This run uses the IHP SG13G2 PDK with a modified .lib file. The gates' delay, capacitance and power values were changed, so the results differ from those of the original IHP SG13G2. The other PDK files (.lef, .gds, wire RC) are unchanged.

**src/rtl/seq_det_pkg.sv**
```systemverilog
// Shared definitions for the parametrised serial sequence detector.
//   clog2      : ceiling log2 used to size the progress output
//   len_ok     : true when a pattern length lies in the supported range
package seq_det_pkg;

  localparam int unsigned MIN_PATTERN_LEN = 2;
  localparam int unsigned MAX_PATTERN_LEN = 16;

  // Ceiling log2; clog2(1) = 0.
  function automatic int unsigned clog2(input int unsigned value);
    int unsigned r;
    r = 0;
    while ((32'd1 << r) < value) r = r + 1;
    return r;
  endfunction

  function automatic bit len_ok(input int unsigned len);
    return (len >= MIN_PATTERN_LEN) && (len <= MAX_PATTERN_LEN);
  endfunction

endpackage

```
**src/rtl/seq_detector_param_prefix_match.sv**
```systemverilog
// Combinational matched-prefix length.
//   hist : history bits, newest at LSB
//   vcnt : number of valid history bits
//   s    : largest k <= vcnt whose k newest bits equal the first k pattern bits
module prefix_match
  import seq_det_pkg::*;
#(
  parameter int unsigned                   PATTERN_LEN = 4,
  parameter logic [PATTERN_LEN-1:0]        PATTERN     = 4'b1011,
  parameter int unsigned                   SW          = clog2(PATTERN_LEN + 1)
) (
  input  logic [PATTERN_LEN-1:0] hist,
  input  logic [SW-1:0]          vcnt,
  output logic [SW-1:0]          s
);

  logic [PATTERN_LEN:1] ok;

  // ok[k]: the k newest history bits are valid and equal the pattern's leading k bits.
  for (genvar k = 1; k <= PATTERN_LEN; k++) begin : g_k
    localparam logic [PATTERN_LEN-1:0] MASK = PATTERN_LEN'((64'd1 << k) - 64'd1);
    localparam logic [PATTERN_LEN-1:0] WANT = PATTERN >> (PATTERN_LEN - k);
    assign ok[k] = (vcnt >= SW'(k)) && (((hist ^ WANT) & MASK) == '0);
  end

  // Ascending scan so the largest qualifying k wins; k = 0 is the fallback.
  always_comb begin
    s = '0;
    for (int k = 1; k <= int'(PATTERN_LEN); k++) begin
      if (ok[k]) s = SW'(k);
    end
  end

endmodule

```
**src/rtl/seq_detector_param.sv**
```systemverilog
// Parametrised serial bit-sequence detector with overlap control and match counter.
//   clk, rst    : clock, synchronous active-high reset
//   en          : sample enable, X consumed only when high
//   X           : serial data bit (already synchronous)
//   ovl         : 1 = overlapping detection, 0 = restart after a full match
//   cnt_clr     : synchronous clear of match_count
//   S           : matched-prefix length 0..PATTERN_LEN (function of registers)
//   V           : one-cycle detect pulse, registered
//   match_count : saturating detection count
module seq_detector_param
  import seq_det_pkg::*;
#(
  parameter int unsigned            PATTERN_LEN = 4,
  parameter logic [PATTERN_LEN-1:0] PATTERN     = 4'b1011,
  parameter int unsigned            CNT_W       = 8,
  parameter int unsigned            SW          = clog2(PATTERN_LEN + 1)
) (
  input  logic             clk,
  input  logic             rst,
  input  logic             en,
  input  logic             X,
  input  logic             ovl,
  input  logic             cnt_clr,
  output logic [SW-1:0]    S,
  output logic             V,
  output logic [CNT_W-1:0] match_count
);

  if (!len_ok(PATTERN_LEN)) begin : g_bad_len
    $error("seq_detector_param: PATTERN_LEN must be within 2..16");
  end

  logic [PATTERN_LEN-1:0] hist, hist_nxt;
  logic [SW-1:0]          vcnt, vcnt_nxt;
  logic [SW-1:0]          s_cur;
  logic                   v_r;
  logic                   restart, hit, detect;

  prefix_match #(
    .PATTERN_LEN (PATTERN_LEN),
    .PATTERN     (PATTERN),
    .SW          (SW)
  ) u_prefix_match (
    .hist (hist),
    .vcnt (vcnt),
    .s    (s_cur)
  );

  // Next history: a completed match in non-overlap mode empties the history first.
  always_comb begin
    restart  = !ovl && (s_cur == SW'(PATTERN_LEN));
    hist_nxt = {hist[PATTERN_LEN-2:0], X};
    vcnt_nxt = (vcnt == SW'(PATTERN_LEN)) ? vcnt : vcnt + SW'(1);
    if (restart) begin
      hist_nxt = {{(PATTERN_LEN-1){1'b0}}, X};
      vcnt_nxt = SW'(1);
    end
    // Next-state S reaches PATTERN_LEN exactly when the full window equals the pattern.
    hit    = (vcnt_nxt == SW'(PATTERN_LEN)) && (hist_nxt == PATTERN);
    detect = en && hit;
  end

  always_ff @(posedge clk) begin
    if (rst) begin
      hist        <= '0;
      vcnt        <= '0;
      v_r         <= 1'b0;
      match_count <= '0;
    end else begin
      if (en) begin
        hist <= hist_nxt;
        vcnt <= vcnt_nxt;
      end
      v_r <= detect;
      // A clear coinciding with a detection leaves the new detection counted.
      if (cnt_clr) begin
        match_count <= detect ? CNT_W'(1) : '0;
      end else if (detect && (match_count != '1)) begin
        match_count <= match_count + CNT_W'(1);
      end
    end
  end

  assign S = s_cur;
  assign V = v_r;

endmodule

```
**config.mk**
```make
export PLATFORM = ihp-sg13g2
export DESIGN_NAME = seq_detector_param
export DESIGN_NICKNAME = d
export VERILOG_FILES = /design/src/rtl/seq_det_pkg.sv /design/src/rtl/seq_detector_param_prefix_match.sv /design/src/rtl/seq_detector_param.sv
export SDC_FILE = /design/constraint.sdc
export NUM_CORES = 1
export LEC_CHECK = 0
export BUFFER_PORTS_ARGS = -buffer_cell sg13g2_buf_2
export CAP_MARGIN = 20
export CORE_AREA = 24 24 87 90
export DETAILED_ROUTE_END_ITERATION = 8
export DIE_AREA = 0 0 111 114
export GPL_TIMING_DRIVEN = 0
export HOLD_SLACK_MARGIN = 0.15
export LIB_FILES = /design/modified/sg13g2_stdcell_typ_1p20V_25C.lib
export PLACE_DENSITY_LB_ADDON = 0.15
export SLEW_MARGIN = 20
export SYNTH_ARGS = -nofsm -noshare
export SYNTH_HDL_FRONTEND = slang
export SYNTH_HIERARCHICAL = 1
export SYNTH_SLANG_ARGS = --single-unit
```
**constraint.sdc**
```tcl
create_clock -name clk -period 2.9 [get_ports clk]
set_input_delay 0.29 -clock clk [delete_from_list [all_inputs] [get_ports clk]]
set_output_delay 0.29 -clock clk [all_outputs]
set_load 0.02 [all_outputs]
```
**ihp-sg13g2_excerpts/config.mk**
```make
# Excerpt of ihp-sg13g2/config.mk
# A value set with ?= is a default, which the design's own settings replace.
export DONT_USE_CELLS += \
sg13g2_lgcp_1 \
sg13g2_sighold \
sg13g2_slgcp_1 \
sg13g2_dfrbp_2
export CORE_MARGIN ?= 17.5
export PLACE_DENSITY ?= 0.65
export MIN_ROUTING_LAYER    ?= Metal2
export MAX_ROUTING_LAYER    ?= Metal5
```
**ihp-sg13g2_excerpts/tech.lef**
```lef
# Excerpt of ihp-sg13g2/lef/sg13g2_tech.lef
LAYER Metal2
  TYPE ROUTING ;
  DIRECTION VERTICAL ;
  PITCH 0.48 ;
  WIDTH 0.20 ;
END Metal2
LAYER Metal3
  TYPE ROUTING ;
  DIRECTION HORIZONTAL ;
  PITCH 0.42 ;
  WIDTH 0.20 ;
END Metal3
LAYER Metal4
  TYPE ROUTING ;
  DIRECTION VERTICAL ;
  PITCH 0.48 ;
  WIDTH 0.20 ;
END Metal4
LAYER Metal5
  TYPE ROUTING ;
  DIRECTION HORIZONTAL ;
  PITCH 0.42 ;
  WIDTH 0.20 ;
END Metal5
# Excerpt of ihp-sg13g2/lef/sg13g2_stdcell.lef
SITE CoreSite
  CLASS CORE ;
  SIZE 0.48 BY 3.78 ;
END CoreSite
```
**ihp-sg13g2_excerpts/setRC.tcl**
```tcl
# Excerpt of ihp-sg13g2/setRC.tcl
# Resistance in kohm and capacitance in pF, per um of wire. Final timing uses extracted values instead.
set_layer_rc -layer Metal2 -resistance 2.53519E-03 -capacitance 1.69121E-04
set_layer_rc -layer Metal3 -resistance 1.54329E-03 -capacitance 1.82832E-04
set_layer_rc -layer Metal4 -resistance 6.31424E-04 -capacitance 1.66454E-04
set_layer_rc -layer Metal5 -resistance 6.84051E-04 -capacitance 8.57431E-05
set_wire_rc -signal -resistance 2.07259E-03 -capacitance 1.73072E-04
set_wire_rc -clock -resistance 2.48603E-03 -capacitance 1.44812E-04
```
**ihp-sg13g2_excerpts/modified/cells.lib**
```liberty
/* modified .lib: these are not the original PDK's values */
/* Excerpt of the modified library that the flow read. Cells: for some kinds of gate, the type with
   the most total area after synthesis of run 1. It also covers part of the worst setup path after
   layout of run 1. Delay tables are given for some arcs of that path, cut to the rows and columns
   near its slews and loads. The other tables are samples, cut to their first index points. Other
   cells, attributes and tables are omitted. */
/* /design/modified/sg13g2_stdcell_typ_1p20V_25C.lib (modified) */
library (sg13g2_stdcell_typ_1p20V_25C) {
  delay_model : table_lookup;
  capacitive_load_unit (1,pf);
  leakage_power_unit : "1pW";
  time_unit : "1ns";
  voltage_unit : "1V";
  nom_voltage : 1.2;
  power_lut_template (POWER_7x7ds1) {
    variable_1 : input_transition_time;
    variable_2 : total_output_net_capacitance;
  }
  lu_table_template (TIMING_DELAY_7x7ds1) {
    variable_1 : input_net_transition;
    variable_2 : total_output_net_capacitance;
  }
  power_lut_template (passive_POWER_7x1ds1) {
    variable_1 : input_transition_time;
  }
  cell (sg13g2_a21oi_1) {
    area : 9.072;
    cell_leakage_power : 151.11;
    pin (Y) {
      direction : "output";
      function : "!((A1*A2)+B1)";
      timing () {
        related_pin : "A1";
        timing_sense : negative_unate;
        timing_type : combinational;
        cell_fall (TIMING_DELAY_7x7ds1) {
          index_1 ("0.0186, 0.0966, 0.174");
          index_2 ("0.001, 0.0234");
          values ( \
            "0.0383026, 0.130249", \
            "0.0665736, 0.170998", \
            "0.0842603, 0.206839" \
          );
        }
      }
      internal_power () {
        related_pin : "B1";
        rise_power (POWER_7x7ds1) {
          index_1 ("0.0186, 0.0966, 0.174");
          index_2 ("0.001, 0.0234");
          values ( \
            "0.00200635, 0.00240666", \
            "0.00195317, 0.00218401", \
            "0.00209094, 0.00211552" \
          );
        }
      }
    }
    pin (A1) {
      direction : "input";
      capacitance : 0.00301392;
      rise_capacitance : 0.00298592;
      fall_capacitance : 0.00304192;
    }
    pin (A2) {
      direction : "input";
      capacitance : 0.00304949;
      rise_capacitance : 0.00309582;
      fall_capacitance : 0.00300316;
    }
    pin (B1) {
      direction : "input";
      capacitance : 0.00287829;
      rise_capacitance : 0.0029488;
      fall_capacitance : 0.00280779;
    }
  }
  cell (sg13g2_and4_1) {
    area : 14.5152;
    cell_leakage_power : 236.978;
    pin (X) {
      direction : "output";
      function : "(A*B*C*D)";
      timing () {
        related_pin : "A";
        timing_sense : positive_unate;
        timing_type : combinational;
        cell_rise (TIMING_DELAY_7x7ds1) {
          index_1 ("0.0186, 0.0966");
          index_2 ("0.001, 0.0234, 0.039");
          values ( \
            "0.103543, 0.178951, 0.220418", \
            "0.130913, 0.206946, 0.248339" \
          );
        }
      }
    }
    pin (A) {
      direction : "input";
      capacitance : 0.00194321;
      rise_capacitance : 0.00193225;
      fall_capacitance : 0.00195417;
    }
    pin (B) {
      direction : "input";
      capacitance : 0.00204655;
      rise_capacitance : 0.00207481;
      fall_capacitance : 0.00201827;
    }
    pin (C) {
      direction : "input";
      capacitance : 0.00204278;
      rise_capacitance : 0.00207868;
      fall_capacitance : 0.00200688;
    }
    pin (D) {
      direction : "input";
      capacitance : 0.0020493;
      rise_capacitance : 0.00209294;
      fall_capacitance : 0.00200565;
    }
  }
  cell (sg13g2_buf_1) {
    area : 7.2576;
    pin (X) {
      direction : "output";
      function : "A";
      timing () {
        related_pin : "A";
        timing_sense : positive_unate;
        timing_type : combinational;
        cell_rise (TIMING_DELAY_7x7ds1) {
          index_1 ("0.0186, 0.0966, 0.174");
          index_2 ("0.0234, 0.039, 0.0648");
          values ( \
            "0.126847, 0.17478, 0.253901", \
            "0.164151, 0.212163, 0.291159", \
            "0.187857, 0.235777, 0.314907" \
          );
        }
      }
    }
    pin (A) {
      direction : "input";
      capacitance : 0.00215022;
      rise_capacitance : 0.00217809;
      fall_capacitance : 0.00212235;
    }
  }
  cell (sg13g2_buf_8) {
    area : 23.5872;
    cell_leakage_power : 1239.92;
    pin (X) {
      direction : "output";
      function : "A";
    }
    pin (A) {
      direction : "input";
      capacitance : 0.00813749;
      rise_capacitance : 0.00827341;
      fall_capacitance : 0.00800158;
    }
  }
  cell (sg13g2_dfrbpq_1) {
    area : 48.9888;
    cell_leakage_power : 495.201;
    pin (Q) {
      direction : "output";
      function : "IQ";
      timing () {
        related_pin : "CLK";
        timing_sense : non_unate;
        timing_type : rising_edge;
        cell_rise (TIMING_DELAY_7x7ds1) {
          index_1 ("0.0186, 0.0966");
          index_2 ("0.001, 0.0234");
          values ( \
            "0.173506, 0.245927", \
            "0.21521, 0.288269" \
          );
        }
      }
    }
    pin (CLK) {
      direction : "input";
      capacitance : 0.00227114;
      rise_capacitance : 0.00243487;
      fall_capacitance : 0.00208012;
      internal_power () {
        rise_power (passive_POWER_7x1ds1) {
          index_1 ("0.0186, 0.0966");
          values ( \
            "0.0086165, 0.00831519" \
          );
        }
      }
    }
    pin (D) {
      direction : "input";
      capacitance : 0.00116409;
      rise_capacitance : 0.00115581;
      fall_capacitance : 0.00117237;
    }
    pin (RESET_B) {
      direction : "input";
      capacitance : 0.00417106;
      rise_capacitance : 0.0041792;
      fall_capacitance : 0.00416427;
    }
    ff (IQ,IQN) {
      clear : "RESET_B'";
      clocked_on : "CLK";
      next_state : "D";
    }
  }
  cell (sg13g2_inv_1) {
    area : 5.4432;
    cell_leakage_power : 76.8639;
    pin (Y) {
      direction : "output";
      function : "!(A)";
      timing () {
        related_pin : "A";
        timing_sense : negative_unate;
        timing_type : combinational;
        cell_rise (TIMING_DELAY_7x7ds1) {
          index_1 ("0.0186, 0.0966");
          index_2 ("0.001, 0.0234, 0.039");
          values ( \
            "0.0180969, 0.0747093, 0.112761", \
            "0.0350534, 0.112094, 0.151661" \
          );
        }
      }
    }
    pin (A) {
      direction : "input";
      capacitance : 0.00344094;
      rise_capacitance : 0.00350304;
      fall_capacitance : 0.00337885;
    }
  }
  cell (sg13g2_mux2_1) {
    area : 18.144;
    cell_leakage_power : 394.142;
    pin (X) {
      direction : "output";
      function : "(!S*A0)+(S*A1)";
      timing () {
        related_pin : "A0";
        timing_sense : positive_unate;
        timing_type : combinational;
        cell_rise (TIMING_DELAY_7x7ds1) {
          index_1 ("0.0186, 0.0966");
          index_2 ("0.001, 0.0234, 0.039");
          values ( \
            "0.0521009, 0.0986729, 0.127947", \
            "0.0755211, 0.122313, 0.15165" \
          );
        }
      }
    }
    pin (A0) {
      direction : "input";
      capacitance : 0.00233566;
      rise_capacitance : 0.00237133;
      fall_capacitance : 0.00229999;
    }
    pin (A1) {
      direction : "input";
      capacitance : 0.00242307;
      rise_capacitance : 0.0024586;
      fall_capacitance : 0.00238755;
    }
    pin (S) {
      direction : "input";
      capacitance : 0.00424226;
      rise_capacitance : 0.00428114;
      fall_capacitance : 0.00420339;
    }
  }
  cell (sg13g2_nand2_1) {
    area : 7.2576;
    cell_leakage_power : 86.9328;
    pin (Y) {
      direction : "output";
      function : "!(A*B)";
    }
    pin (A) {
      direction : "input";
      capacitance : 0.00308795;
      rise_capacitance : 0.00313257;
      fall_capacitance : 0.00304332;
    }
    pin (B) {
      direction : "input";
      capacitance : 0.00318659;
      rise_capacitance : 0.00331275;
      fall_capacitance : 0.00306041;
    }
  }
  cell (sg13g2_nand3_1) {
    area : 9.072;
    pin (Y) {
      direction : "output";
      function : "!(A*B*C)";
      timing () {
        related_pin : "C";
        timing_sense : negative_unate;
        timing_type : combinational;
        cell_fall (TIMING_DELAY_7x7ds1) {
          index_1 ("0.0186, 0.0966, 0.174");
          index_2 ("0.001, 0.0234");
          values ( \
            "0.050293, 0.169411", \
            "0.0729458, 0.196911", \
            "0.0879023, 0.220161" \
          );
        }
      }
    }
    pin (A) {
      direction : "input";
      capacitance : 0.00308135;
      rise_capacitance : 0.00311984;
      fall_capacitance : 0.00304287;
    }
    pin (B) {
      direction : "input";
      capacitance : 0.00322015;
      rise_capacitance : 0.00333295;
      fall_capacitance : 0.00310735;
    }
    pin (C) {
      direction : "input";
      capacitance : 0.00318771;
      rise_capacitance : 0.00331727;
      fall_capacitance : 0.00305816;
    }
  }
  cell (sg13g2_nor2_1) {
    area : 7.2576;
    cell_leakage_power : 105.313;
    pin (Y) {
      direction : "output";
      function : "!(A+B)";
      timing () {
        related_pin : "A";
        timing_sense : negative_unate;
        timing_type : combinational;
        cell_rise (TIMING_DELAY_7x7ds1) {
          index_1 ("0.0186, 0.0966, 0.174");
          index_2 ("0.001, 0.0234");
          values ( \
            "0.0281051, 0.115854", \
            "0.0439591, 0.136707", \
            "0.0525736, 0.154901" \
          );
        }
      }
    }
    pin (A) {
      direction : "input";
      capacitance : 0.00240214;
      rise_capacitance : 0.00237962;
      fall_capacitance : 0.00242465;
    }
    pin (B) {
      direction : "input";
      capacitance : 0.00230606;
      rise_capacitance : 0.00236429;
      fall_capacitance : 0.00224782;
    }
  }
  cell (sg13g2_o21ai_1) {
    area : 9.072;
    cell_leakage_power : 139.304;
    pin (Y) {
      direction : "output";
      function : "!((A1+A2)*B1)";
      timing () {
        related_pin : "A1";
        timing_sense : negative_unate;
        timing_type : combinational;
        cell_rise (TIMING_DELAY_7x7ds1) {
          index_1 ("0.0966, 0.174, 0.3294, 0.6408");
          index_2 ("0.001, 0.0234");
          values ( \
            "0.104883, 0.281635", \
            "0.125272, 0.312142", \
            "0.154198, 0.367973", \
            "0.194768, 0.460936" \
          );
        }
      }
      internal_power () {
        related_pin : "B1";
        rise_power (POWER_7x7ds1) {
          index_1 ("0.0186, 0.0966, 0.174");
          index_2 ("0.001, 0.0234");
          values ( \
            "0.00126008, 0.0016422", \
            "0.00114597, 0.00146658", \
            "0.00125629, 0.00135895" \
          );
        }
      }
    }
    pin (A1) {
      direction : "input";
      capacitance : 0.00289953;
      rise_capacitance : 0.00297919;
      fall_capacitance : 0.00281987;
    }
    pin (A2) {
      direction : "input";
      capacitance : 0.00287292;
      rise_capacitance : 0.00303368;
      fall_capacitance : 0.00271215;
    }
    pin (B1) {
      direction : "input";
      capacitance : 0.00276028;
      rise_capacitance : 0.00283767;
      fall_capacitance : 0.00268289;
    }
  }
  cell (sg13g2_or4_1) {
    area : 14.5152;
    cell_leakage_power : 130.314;
    pin (X) {
      direction : "output";
      function : "(A+B+C+D)";
      timing () {
        related_pin : "B";
        timing_sense : positive_unate;
        timing_type : combinational;
        cell_rise (TIMING_DELAY_7x7ds1) {
          index_1 ("0.0186, 0.0966, 0.174");
          index_2 ("0.001, 0.0234, 0.039, 0.0648");
          values ( \
            "0.074782, 0.15124, 0.200452, 0.280923", \
            "0.121099, 0.197954, 0.247112, 0.327696", \
            "0.152835, 0.231025, 0.280121, 0.360795" \
          );
        }
      }
    }
    pin (A) {
      direction : "input";
      capacitance : 0.00258785;
      rise_capacitance : 0.00260102;
      fall_capacitance : 0.00257468;
    }
    pin (B) {
      direction : "input";
      capacitance : 0.00249715;
      rise_capacitance : 0.00253225;
      fall_capacitance : 0.00246206;
    }
    pin (C) {
      direction : "input";
      capacitance : 0.00246439;
      rise_capacitance : 0.00251537;
      fall_capacitance : 0.00241342;
    }
    pin (D) {
      direction : "input";
      capacitance : 0.00238229;
      rise_capacitance : 0.00248657;
      fall_capacitance : 0.00227801;
    }
  }
  cell (sg13g2_tiehi) {
    area : 7.2576;
    cell_leakage_power : 54.0015;
    pin (L_HI) {
      direction : "output";
      function : "1";
    }
  }
}
```
# results with the modified .lib
# == Word level (Yosys, flattened, before mapping) ==
# Cells that the tools add are included.
# classes
bitwise_logic,4
n_eq_ne,5
n_mux,10
add_sub_neg,2
n_lt_le_gt_ge,4
n_reduce_logical,14
# ops
operator,count
logical NOT 4 bit,4
two-way mux 8 bit,2
two-way mux 3 bit,5
"== test 3 bit, second input constant",3
"adder 8 x 1 -> 8 bit, second input constant",1
logical AND 1 bit,8
"!= test 8 bit, second input constant",1
">= comparator 3 x 2 -> 1 bit, second input constant",2
"== test 4 bit, second input constant",1
two-way mux 4 bit,1
"adder 3 x 1 -> 3 bit, second input constant",1
">= comparator 3 x 1 -> 1 bit, second input constant",1
">= comparator 3 bit, second input constant",1
inverter 3 bit,1
two-way mux 1 bit,2
inverter 1 bit,2
inverter 2 bit,1
nonzero test 2 bit,1
logical NOT 1 bit,1
# totals
elab_cells,43
register_bits,16

# == Longest topological paths before layout ==
# Gate-level depths: netlist of run 1.
# depth
word_depth,16
mapped_depth,8
depth_no_buf,7

# == Cells and area by module ==
# Netlist of run 1, hierarchy kept.
# by_module_without_submodules
module,cells_per_inst,area_per_inst_um2,instances
seq_detector_param,99,1551.3,1
prefix_match,9,90.7,1

# == Least setup slack after synthesis of run 1 ==
# No wires, ideal clock.
# synth_path
path_kind,reg-to-reg
start,register vcnt[0]
end,register match_count[6]
setup_time_ps,132
required_time_ps,2768
stages_incl_launch_ff,9
slack_ps,1406
t_arrival_ps,1362
path_cell_list,dfrbpq_1 -> a21o_2 -> nand3_1 -> o21ai_1 -> or4_1 -> and4_1 -> buf_8 -> and4_1 -> nor3_1
# synth_rtl
item,line,text
start: declaration,seq_detector_param.sv:34,"logic [SW-1:0] vcnt, vcnt_nxt;"
start signal: assignment,seq_detector_param.sv:72,vcnt <= vcnt_nxt;
>= comparator 3 x 2 -> 1 bit,seq_detector_param_prefix_match.sv:23,assign ok[k] = (vcnt >= SW'(k)) && (((hist ^ WANT) & MASK) == '0);
logical AND 1 bit,seq_detector_param_prefix_match.sv:23,
two-way mux 3 bit (2 in a row),seq_detector_param_prefix_match.sv:30,if (ok[k]) s = SW'(k);
two-way mux 3 bit *,seq_detector_param_prefix_match.sv:30,
net S[1],seq_detector_param.sv:24,"output logic [SW-1:0] S,"
== test 3 bit *,seq_detector_param.sv:51,restart = !ovl && (s_cur == SW'(PATTERN_LEN));
logical AND 1 bit *,seq_detector_param.sv:51,
two-way mux 4 bit / two-way mux 3 bit (equally long branches),seq_detector_param.sv:54,if (restart) begin
== test 4 bit / == test 3 bit (equally long branches),seq_detector_param.sv:59,hit = (vcnt_nxt == SW'(PATTERN_LEN)) && (hist_nxt == PATTERN);
logical AND 1 bit *,seq_detector_param.sv:59,
logical AND 1 bit *,seq_detector_param.sv:60,detect = en && hit;
logical AND 1 bit *,seq_detector_param.sv:78,end else if (detect && (match_count != '1)) begin
nonzero test 2 bit (no source line) *,n/a,
end signal: assignment,seq_detector_param.sv:77,match_count <= detect ? CNT_W'(1) : '0;
end signal: assignment,seq_detector_param.sv:79,match_count <= match_count + CNT_W'(1);
end: declaration,seq_detector_param.sv:26,output logic [CNT_W-1:0] match_count
# Mark *: on every way through the listed nets, which the timed path passes. The rest lies on a longest branch.
# A chain may end at the register's enable or synchronous reset.

# == Worst setup path after layout of run 1 ==
# layout_path
start,register vcnt[0]
end,register match_count[3]
# layout_between
elab_chain_len,14
# layout_rtl
item,line
>= comparator 3 x 1 -> 1 bit,seq_detector_param_prefix_match.sv:23
logical AND 1 bit,seq_detector_param_prefix_match.sv:23
two-way mux 1 bit,seq_detector_param_prefix_match.sv:30
two-way mux 3 bit (3 in a row),seq_detector_param_prefix_match.sv:30
== test 3 bit,seq_detector_param.sv:51
logical AND 1 bit,seq_detector_param.sv:51
two-way mux 4 bit / two-way mux 3 bit (equally long branches),seq_detector_param.sv:54
== test 4 bit / == test 3 bit (equally long branches),seq_detector_param.sv:59
logical AND 1 bit *,seq_detector_param.sv:59
logical AND 1 bit *,seq_detector_param.sv:60
logical AND 1 bit *,seq_detector_param.sv:78
nonzero test 2 bit (no source line) *,n/a
# Every way passes the cells marked *; elsewhere a longest branch is shown, timed or not.

# == Use of the excerpt's cells after synthesis of run 1 ==
# synth_cells_by_type
cell,count,total_area_um2
dfrbpq_1,16,783.8
a21oi_1,13,117.9
o21ai_1,9,81.6
nor2_1,11,79.8
nand2_1,9,65.3
mux2_1,3,54.4
nand3_1,5,45.4
and4_1,3,43.5
inv_1,8,43.5
buf_8,1,23.6
buf_1,2,14.5
or4_1,1,14.5
tiehi,1,7.3
types not in the excerpt (13),26,266.7
total,108,1642.0

# == Cell delays on the worst setup path of the routed design of run 1 ==
# With extracted wires. A load is pins plus wire; the timer also models wire resistance, so a delay can differ from the table's value at that load.
# layout_launch
path_kind,reg-to-reg
launch_clk_at_ns,0.1933
# layout_arcs
cell,arc,edge_in_out,input_wire_delay_ns,input_slew_ns,fanout,load_pF,cell_delay_ns,t_out_ns
dfrbpq_1,CLK->Q,rise->rise,0.0000,0.0464,2,0.0086,0.2130,0.4063
buf_1,A->X,rise->rise,0.0001,0.0497,8,0.0336,0.1727,0.5791
a21o_2,A1->X,rise->rise,0.0006,0.1565,1,0.0064,0.1499,0.7295
nand3_1,C->Y,rise->fall,0.0001,0.0343,1,0.0042,0.0721,0.8017
o21ai_1,A2->Y,fall->rise,0.0000,0.0695,3,0.0099,0.1563,0.9580
or4_1,B->X,rise->rise,0.0001,0.1460,5,0.0235,0.2190,1.1771
nand4_1,C->Y,rise->fall,0.0005,0.1160,5,0.0182,0.2206,1.3982
o21ai_1,A1->Y,fall->rise,0.0002,0.2028,1,0.0055,0.1693,1.5676
a21oi_1,A1->Y,rise->fall,0.0000,0.1156,1,0.0030,0.0806,1.6482
# layout_path_end
t_arrival_ns,1.6482
required_time_ns,2.9597
slack_ns,1.3115

# results with the modified .lib
==> impl_results.md, run 1 <==
* Min Hold Slack at 0.277 ns
* RSZ-0062 raised after global routing: false
* FF+latch count, synth at 16
* PD cells at 164 nW/um^2
* Synth Flop Type: dfrbpq_1
* Worst hold stages at 3
* Worst Setup Start Kind: register
* Worst path required time at 2.96 ns
* Die area at 12,700 um^2
* Clock latency on the worst-skew pair at 0.20 ns
* Routed vias/inst at 5.31
* Worst-case clock buffer depth at 2
* Yosys top cell by area: dfrbpq_1
* Fin crit share at 54.8%
* Antenna violations before repair at 0
* Post-synthesis sequential area ratio at 47.7%
* Die Y at 114 um
* Area Growth Syn to Fin at 19.6%
* Cell Area, Placed at 1920 um^2
* Final Core Density at 51.6%
* Detailed Route WL at 2.96 mm
* CORE AREA at 3800 um^2
* CTS sink cnt at 16
* DRC at 0
* Pins over their fanout limit at 0
* Clock Skews at 0.00941 ns
* Fillers at 238
* Max IR drop VDD at 1.17 mV
* Synth top cells by count: 16 x dfrbpq_1, 13 x a21oi_1, 11 x nor2_1
* Post-DP HPWL at 2.30 mm
* Most frequent cell on the critical path: o21ai_1
* Final nets at 155
* Status: finished, final reports clean
* Worst reg2reg endpoint: match_count[3]
* Main area contributors after synthesis: dfrbpq_1 48%, a21oi_1 7.2%, o21ai_1 5.0%, nor2_1 4.9%, nand2_1 4.0%
* Row Count at 16
* PostCTS Resize Cnt at 0
* Critical path's largest stage delay at 0.22 ns
* IO Pins at 18
* Vias in the first global route at 870
* Buffers & Inverters on Critical Path at 1
* Max stage delay cell, worst path: or4_1
* Fmax at 0.630 GHz
* GP Congestion at 0.488
* Top-count cell post-synth: dfrbpq_1
* Clock-pin slew on the worst setup and hold paths at 0.05 ns
* Synthesized instance count at 108
* Cell chain of the critical path: buf_1 -> a21o_2 -> nand3_1 -> o21ai_1 -> or4_1 -> nand4_1 -> o21ai_1 -> a21oi_1
* Synth cell types at 26
* Syn Std Cell Area at 1640 um^2
* Share of cells above drive strength 1 at 17.0%
* Final ANT Viol Nets at 0
* Leak pwr at 119 nW
* Fin. max-slew vios at 0
* Synth warn at 4
* First-pass GRT wire length at 5.05 mm
* Die W at 111 um
* Port Buffers at 16
* Crit path time final at 1.59 ns
* Worst r2r path cells at 8
* Max Cap Viol at 0
* Tightest Hold Check Type: input pin to register
* CTS tree: done
* Htree depth at 2
* Initial Util at 43.2%
* Finished Cell Area at 1960 um^2
* Remaining Overflow, GRT at 0
* Tapcell Cnt at 0
* Critical path fanouts, max at 8
* CP endpoint kind: register
* CP top delay family: compound AO/OA/AOI/OAI gates
* Slew at the pin closest to its max-slew limit at 0.203 ns
* Cts-stage hold buffer count at 0
* Arr. time, crit path at 1.65 ns
* Clock root buffer: buf_2
* Hold Crit Start: X
* Hold Crit Endpoint: hist[0]
* Reg-to-Reg Start: vcnt[0]
* Initial DRC count at 88
* Total negative slack at 0 ns
* # setup viols final at 0
* Overall global routing resource usage at 3.65%
* Post-CTS setup buffer count at 0
* TritonCTS Buffers at 5
* Fin. Hold Viols at 0
* N_diodes at 0
* Vias at 781
* Detailed Routing Iterations Pass 1 at 4
* R2r setup slk at 1.31 ns
* DR WL/cell at 20.1 um
* Slew headroom at 91.9%
* Largest net degree at the start of global routing at 9
* Worst Path Class, Setup: register to register
* Synth top area share at 47.7%
* Synth Area per Inst at 15.2 um^2
[routing by layer]
metal,GRT usage (%),vias up,wire [um]
Metal1,-,449,-
Metal4,0,0,32
Metal2,9.06,320,1590
Metal3,5.94,12,1330
Metal5,0,-,0
[worst min-delay path, stage by stage]
cell and delay [ns]:
buf_2 0.07, nand2_1 0.03, a21oi_1 0.05
[worst max path at each step]
stage          depth (start not counted)     from  slack (ns)        endpoint
2_1_floorplan                          8  vcnt[0]        1.41  match_count[6]
3_3_place_gp                           7  vcnt[0]        1.44  match_count[3]
3_5_place_dp                           8  vcnt[0]        1.35  match_count[3]
4_1_cts                                8  vcnt[0]        1.31  match_count[3]
5_1_grt                                8  vcnt[0]        1.11  match_count[3]
6_report                               8  vcnt[0]        1.31  match_count[3]
[report_power, final]
group          internal [mW]  total [mW]  switching [mW]
logic                0.00582      0.0175          0.0117
registers              0.235       0.238         0.00279
clock network         0.0231      0.0667          0.0436
[registers in the layout, summed over array words and instances (netlist names)]
register     cells
hist             4
V                1
match_count      8
vcnt             3
[layout make-up]
class	instances	area, um^2	area share (%)
multi-input cells	79	760	38.7
repair buffers	19	167	8.50
inverters	8	43.5	2.22
tie cells	16	116	5.91
flip-flops and latches	16	784	39.9
clock buffers	5	45.4	2.31
plain buffers	4	47.2	2.40
[per-stage QoR]
step           total power [mW]  worst slack, ns  cells
5_1_grt                   0.336             1.11    147
4_1_cts                   0.323             1.31    147
3_5_place_dp              0.258             1.35    142
6_report                  0.322             1.31    147
3_3_place_gp              0.257             1.44    139
2_1_floorplan             0.252             1.41    123
[cells in the final DEF, fill, tap and decap left out, drive strengths merged, types with 4 or more instances in the layout]
| cell type | instances |
|---|---|
| nand2b | 4 |
| dfrbpq | 16 |
| buf | 28 |
| tiehi | 16 |
| nor3 | 6 |
| a21oi | 13 |
| nand2 | 9 |
| inv | 8 |
| nand3 | 5 |
| nor2 | 11 |
| o21ai | 9 |
[kinds of logic (layout without fill, tap and decap cells)]
| kind of cell | count (synthesis) | in the layout | synth area share [%] |
|---|---|---|---|
| flops | 16 | 16 | 47.7 |
| mux | 3 | 3 | 3.31 |
| buf+inv | 12 | 36 | 5.52 |
| other cells | 1 | 16 | 0.442 |
| simple gates | 52 | 52 | 29.3 |
| compound gates | 24 | 24 | 13.7 |
Note: power is estimated with default switching activity, not from simulation.
==> run 2, diff against run 1 <==
Clock period 2.9 ns to 1.6 ns, I/O delays scaled along.
# results with the modified .lib
==> run 2 against run 1 <==
  * Clock power increased by 83%
  * Worst hold slack got worse by 0.099 ns
  * Non-clock buffer count increased by 3
  * Highest routed layer unchanged
  * Via count increased by 6.3%
  * Core utilization increased by 1.0 points
  * Total power increased by 82%
  * Die area unchanged
  * Final area increased by 2.0%
  * Worst setup slack got worse by 1.1 ns
  * Combinational power increased by 90%
==> impl_results.md, run 2 (synthesis results as in run 1) <==
* Status: finished, final reports clean
* CTS sink cnt at 16
* Worst path required time at 1.65 ns
* Max reg flops at 8
* Final Core Density at 52.7%
* Finished Cell Area at 2000 um^2
* Clock latency on the worst-skew pair at 0.20 ns
* Regs by FF count: match_count x8, hist x4, vcnt x3
* Row Count at 16
* Largest net degree at the start of global routing at 9
* Final non-filler cell total at 150
* Clock root buffer: buf_2
* GR Util Metal2 at 9.10%
* CP top delay family: simple AND/OR/NAND/NOR gates
* Die Y at 114 um
* Detailed Routing Iterations Pass 1 at 4
* Clock Skews at 0.00946 ns
* Most Used Layer, Global Route: Metal2
* PD cells at 292 nW/um^2
* Clock-pin slew on the worst setup and hold paths at 0.06 ns
* Arr. time, crit path at 1.47 ns
* Leak pwr at 118 nW
* Crit path time final at 1.42 ns
* GRT Metal3 Usage at 5.94%
* Cell chain of the critical path: buf_2 -> a21o_2 -> nand3_1 -> o21ai_1 -> or4_1 -> and4_1 -> buf_8 -> nand4_1 -> o21ai_1
* CP endpoint kind: register
* Cell Area, Placed at 1920 um^2
* Max Cap Viol at 0
* Max stage delay cell, worst path: dfrbpq_1
* Slew headroom at 91.0%
* Die area at 12,700 um^2
* Pins over their fanout limit at 0
* Fin crit share at 88.7%
* RSZ-0062 raised after global routing: false
* N_diodes at 0
* Detailed Route WL at 2.98 mm
* Largest register by flop count: match_count
* CORE AREA at 3800 um^2
* Fin worst setup slack at 0.180 ns
* DRC at 0
* Worst Setup Start Kind: register
* Overall global routing resource usage at 3.66%
* Dpl ws at 0.0462 ns
* IO Pins at 18
* Pwr Total at 0.585 mW
* First-pass GRT wire length at 5.05 mm
* Buffers & Inverters on Critical Path at 2
* GP Congestion at 0.488
* Vias at 830
* Remaining Overflow, GRT at 0
* Cell count after placement at 142
* Max IR drop VDD at 1.64 mV
* Critical path's largest stage delay at 0.22 ns
* Area Growth Syn to Fin at 22.0%
* Most frequent cell on the critical path: o21ai_1
* Initial Util at 43.2%
* Initial DRC count at 92
* Share of cells above drive strength 1 at 18.0%
* # setup viols final at 0
* Vias in the first global route at 870
* Slew at the pin closest to its max-slew limit at 0.225 ns
* Final nets at 158
* Worst Path Class, Setup: register to register
* Tapcell Cnt at 0
* Antenna violations before repair at 0
* Port Buffers at 16
* Min Hold Slack at 0.179 ns
* Worst-case clock buffer depth at 2
* Commonest non-fill, non-tap cell in the layout: buf_2
* Fmax at 0.704 GHz
* Htree depth at 2
* Fillers at 237
* Most frequent cells in the layout: 23 x buf_2, 16 x dfrbpq_1, 16 x tiehi
* DR WL/cell at 19.9 um
* Post-DP HPWL at 2.30 mm
* Total negative slack at 0 ns
* Routed vias/inst at 5.53
* Die W at 111 um
* Fin. Hold Viols at 0
* Metal4 GRT Util at 0%
* Critical path fanouts, max at 8
* Fin. max-slew vios at 0
* TritonCTS Buffers at 5
* CTS tree: done
* Final ANT Viol Nets at 0
* Tightest Hold Check Type: input pin to register
==> run 2: cell types whose count changed in the layout (fill, tap and decap cells not counted) <==
| cell | previous run | this run |
|---|---|---|
| buf_2 | 22 | 23 |
| buf_4 | 0 | 1 |
| dlygate4sd3_1 | 0 | 1 |
==> run 2: layout make-up <==
class,instances,area [um^2],area share [%]
sequential,16,784,39.1
multi-input combinational,79,760,38.0
timing repair buffer,22,207,10.3
tie,16,116,5.80
buffer,4,47.2,2.36
clock buffer,5,45.4,2.26
inverter,8,43.5,2.17
==> run 2: final timing paths <==
kind,start,endpoint,slack [ns],cells after the start
max,vcnt[0],match_count[7],0.18,9
min,cnt_clr,match_count[2],0.18,4
max reg2reg,vcnt[0],match_count[7],0.18,9
min reg2reg,hist[3],hist[3],0.33,2
==> run 2: worst reg2reg max path: cells and delay by family (launching register included) <==
| kind | cells | stage delay (ns) |
|---|---|---|
| compound gates | 3 | 0.34 |
| buf+inv | 2 | 0.23 |
| simple gates | 4 | 0.50 |
| flops | 1 | 0.22 |
==> run 2: routing by layer <==
| metal | part of all wire [%] | wire (um) |
|---|---|---|
| Metal5 | 0 | 0 |
| Metal4 | 2.7 | 81 |
| Metal3 | 46 | 1360 |
| Metal2 | 52 | 1540 |
==> run 2: timing repair <==
item                                    4_1_cts  5_1_grt
endpoints found under the setup margin        0        8
hold buffers                                  1        0
endpoints found under the hold margin         1        0
gates resized for setup                       0        1
setup buffers                                 0        2
==> run 2: power breakdown <==
| group | switching (mW) | internal [mW] |
|---|---|---|
| registers | 0.00499 | 0.425 |
| clock network | 0.0796 | 0.0418 |
| logic | 0.0215 | 0.0117 |
| total | 0.106 | 0.479 |
==> run 3, diff against run 2 <==
Settings changed: PLACE_DENSITY_LB_ADDON 0.15 to 0.05.
# results with the modified .lib
==> run 3 against run 2 <==
  * Global-route usage is 0.12 points lower
  * Final area grew 1.2%
  * Worst hold slack improved by 0.019 ns
  * Cell count is 1.3% higher
  * Sequential share of layout area fell by 0.46 points
  * Maximum frequency decreased by 3.5%
  * First-iteration DRC count is 38% lower
  * Count of clock-buffer cells in the layout unchanged
==> impl_results.md, run 3 (synthesis results as in run 1) <==
* CORE AREA at 3800 um^2
* Largest net degree at the start of global routing at 9
* TritonCTS Buffers at 5
* GP Congestion at 0.488
* Clock root buffer: buf_2
* Tightest Hold Check Type: input pin to register
* Max Cap Viol at 0
* Max IR drop VDD at 1.57 mV
* Worst path required time at 1.66 ns
* Htree depth at 2
* Most frequent cells in the layout: 23 x buf_2, 16 x dfrbpq_1, 16 x tiehi
* Final non-filler cell total at 152
* CTS tree: done
* Total negative slack at 0 ns
* DRC at 0
* Worst Setup Start Kind: register
* Clock Skews at 0.00802 ns
* Worst Path Class, Setup: register to register
* Pwr Total at 0.583 mW
* N_diodes at 0
* Detailed Route WL at 2.98 mm
* Overall global routing resource usage at 3.53%
* Cell Area, Placed at 1920 um^2
* Area Growth Syn to Fin at 23.4%
* Cell count after placement at 142
* Commonest non-fill, non-tap cell in the layout: buf_2
* Port Buffers at 16
* Die W at 111 um
* Worst hold stages at 3
* Fillers at 232
* Tapcell Cnt at 0
* CTS sink cnt at 16
* Vias in the first global route at 788
* Clock-pin slew on the worst setup and hold paths at 0.05 ns
* Initial DRC count at 57
* Slew headroom at 92.2%
* Routed vias/inst at 5.43
* Row Count at 16
* Post-DP HPWL at 2.32 mm
* Remaining Overflow, GRT at 0
* Worst reg2reg endpoint: match_count[3]
* Final Core Density at 53.3%
* Clock latency on the worst-skew pair at 0.20 ns
* Arr. time, crit path at 1.53 ns
* Antenna violations before repair at 0
* Reg-to-Reg Start: vcnt[0]
* Fin. Hold Viols at 0
* RSZ-0062 raised after global routing: false
* # setup viols final at 0
* Fin worst setup slack at 0.129 ns
* Multi-input gate area at 760 um^2
* Regs by FF count: match_count x8, hist x4, vcnt x3
* Crit path from: vcnt[0]
* Fin crit share at 91.9%
* R2r setup slk at 0.13 ns
* Vias at 825
* Dpl ws at 0.0135 ns
* Pins over their fanout limit at 0
* Hold Crit Start: rst
* Share of cells above drive strength 1 at 17.8%
* Critical path fanouts, max at 8
* Worst r2r path cells at 9
* PD cells at 288 nW/um^2
* Fmax at 0.680 GHz
* Final ANT Viol Nets at 0
* Largest register by flop count: match_count
* Hold Crit Endpoint: V
* CP endpoint kind: register
* IO Pins at 18
* Final nets at 160
* Fin. max-slew vios at 0
* Finished Cell Area at 2030 um^2
* Die Y at 114 um
* Register area at 784 um^2
* Die area at 12,700 um^2
* Slew at the pin closest to its max-slew limit at 0.197 ns
* Worst-case clock buffer depth at 2
* Initial Util at 43.2%
* Max reg flops at 8
* Min Hold Slack at 0.197 ns
* Crit path time final at 1.47 ns
* Status: finished, final reports clean
* First-pass GRT wire length at 4.80 mm
* Leak pwr at 117 nW
* Detailed Routing Iterations Pass 1 at 4
* DR WL/cell at 19.6 um
[run 3: power breakdown]
part	total, mW	internal (mW)	switching, mW
Sequential	0.431	0.426	0.00496
Clock	0.119	0.0417	0.0768
Combinational	0.0339	0.0126	0.0213
Total	0.583	0.480	0.103
[run 3: how the worst max path moves through the flow]
stage | to | slack [ns] | cells after the start
floorplan | match_count[6] | 0.11 | 8
global placement | match_count[3] | 0.13 | 7
detailed placement | match_count[3] | 0.01 | 8
CTS | match_count[3] | 0.01 | 8
global route | match_count[7] | 0.02 | 9
finish | match_count[3] | 0.13 | 9
[run 3: final cells by class]
class,instances,share of cell area [%]
timing repair buffer,24,11.4
clock buffer,5,2.24
multi-input combinational,79,37.5
tie,16,5.73
buffer,4,2.33
inverter,8,2.15
sequential,16,38.7
[run 3: what timing repair did]
item	CTS	global route
endpoints found under the hold margin	1	1
endpoints found under the setup margin	1	7
setup buffers	0	3
hold buffers	1	1
pin swaps	1	3
gates resized for setup	0	1
[run 3: worst max-delay path, stage by stage (launching register included)]
cell and delay [ns]:
dfrbpq_1 0.22, buf_2 0.14, a21o_2 0.12, nand3_1 0.07
o21ai_1 0.18, or4_1 0.19, and4_1 0.17, buf_8 0.10
nand3b_1 0.07, a21oi_1 0.08
[run 3: metal layers]
layer   up-vias  global-route usage (%)  routed length, um
Metal1      461                       -                  -
Metal2      358                    8.45               1550
Metal3        6                    6.00               1410
Metal4        0                       0                 26
Metal5        -                       0                  0
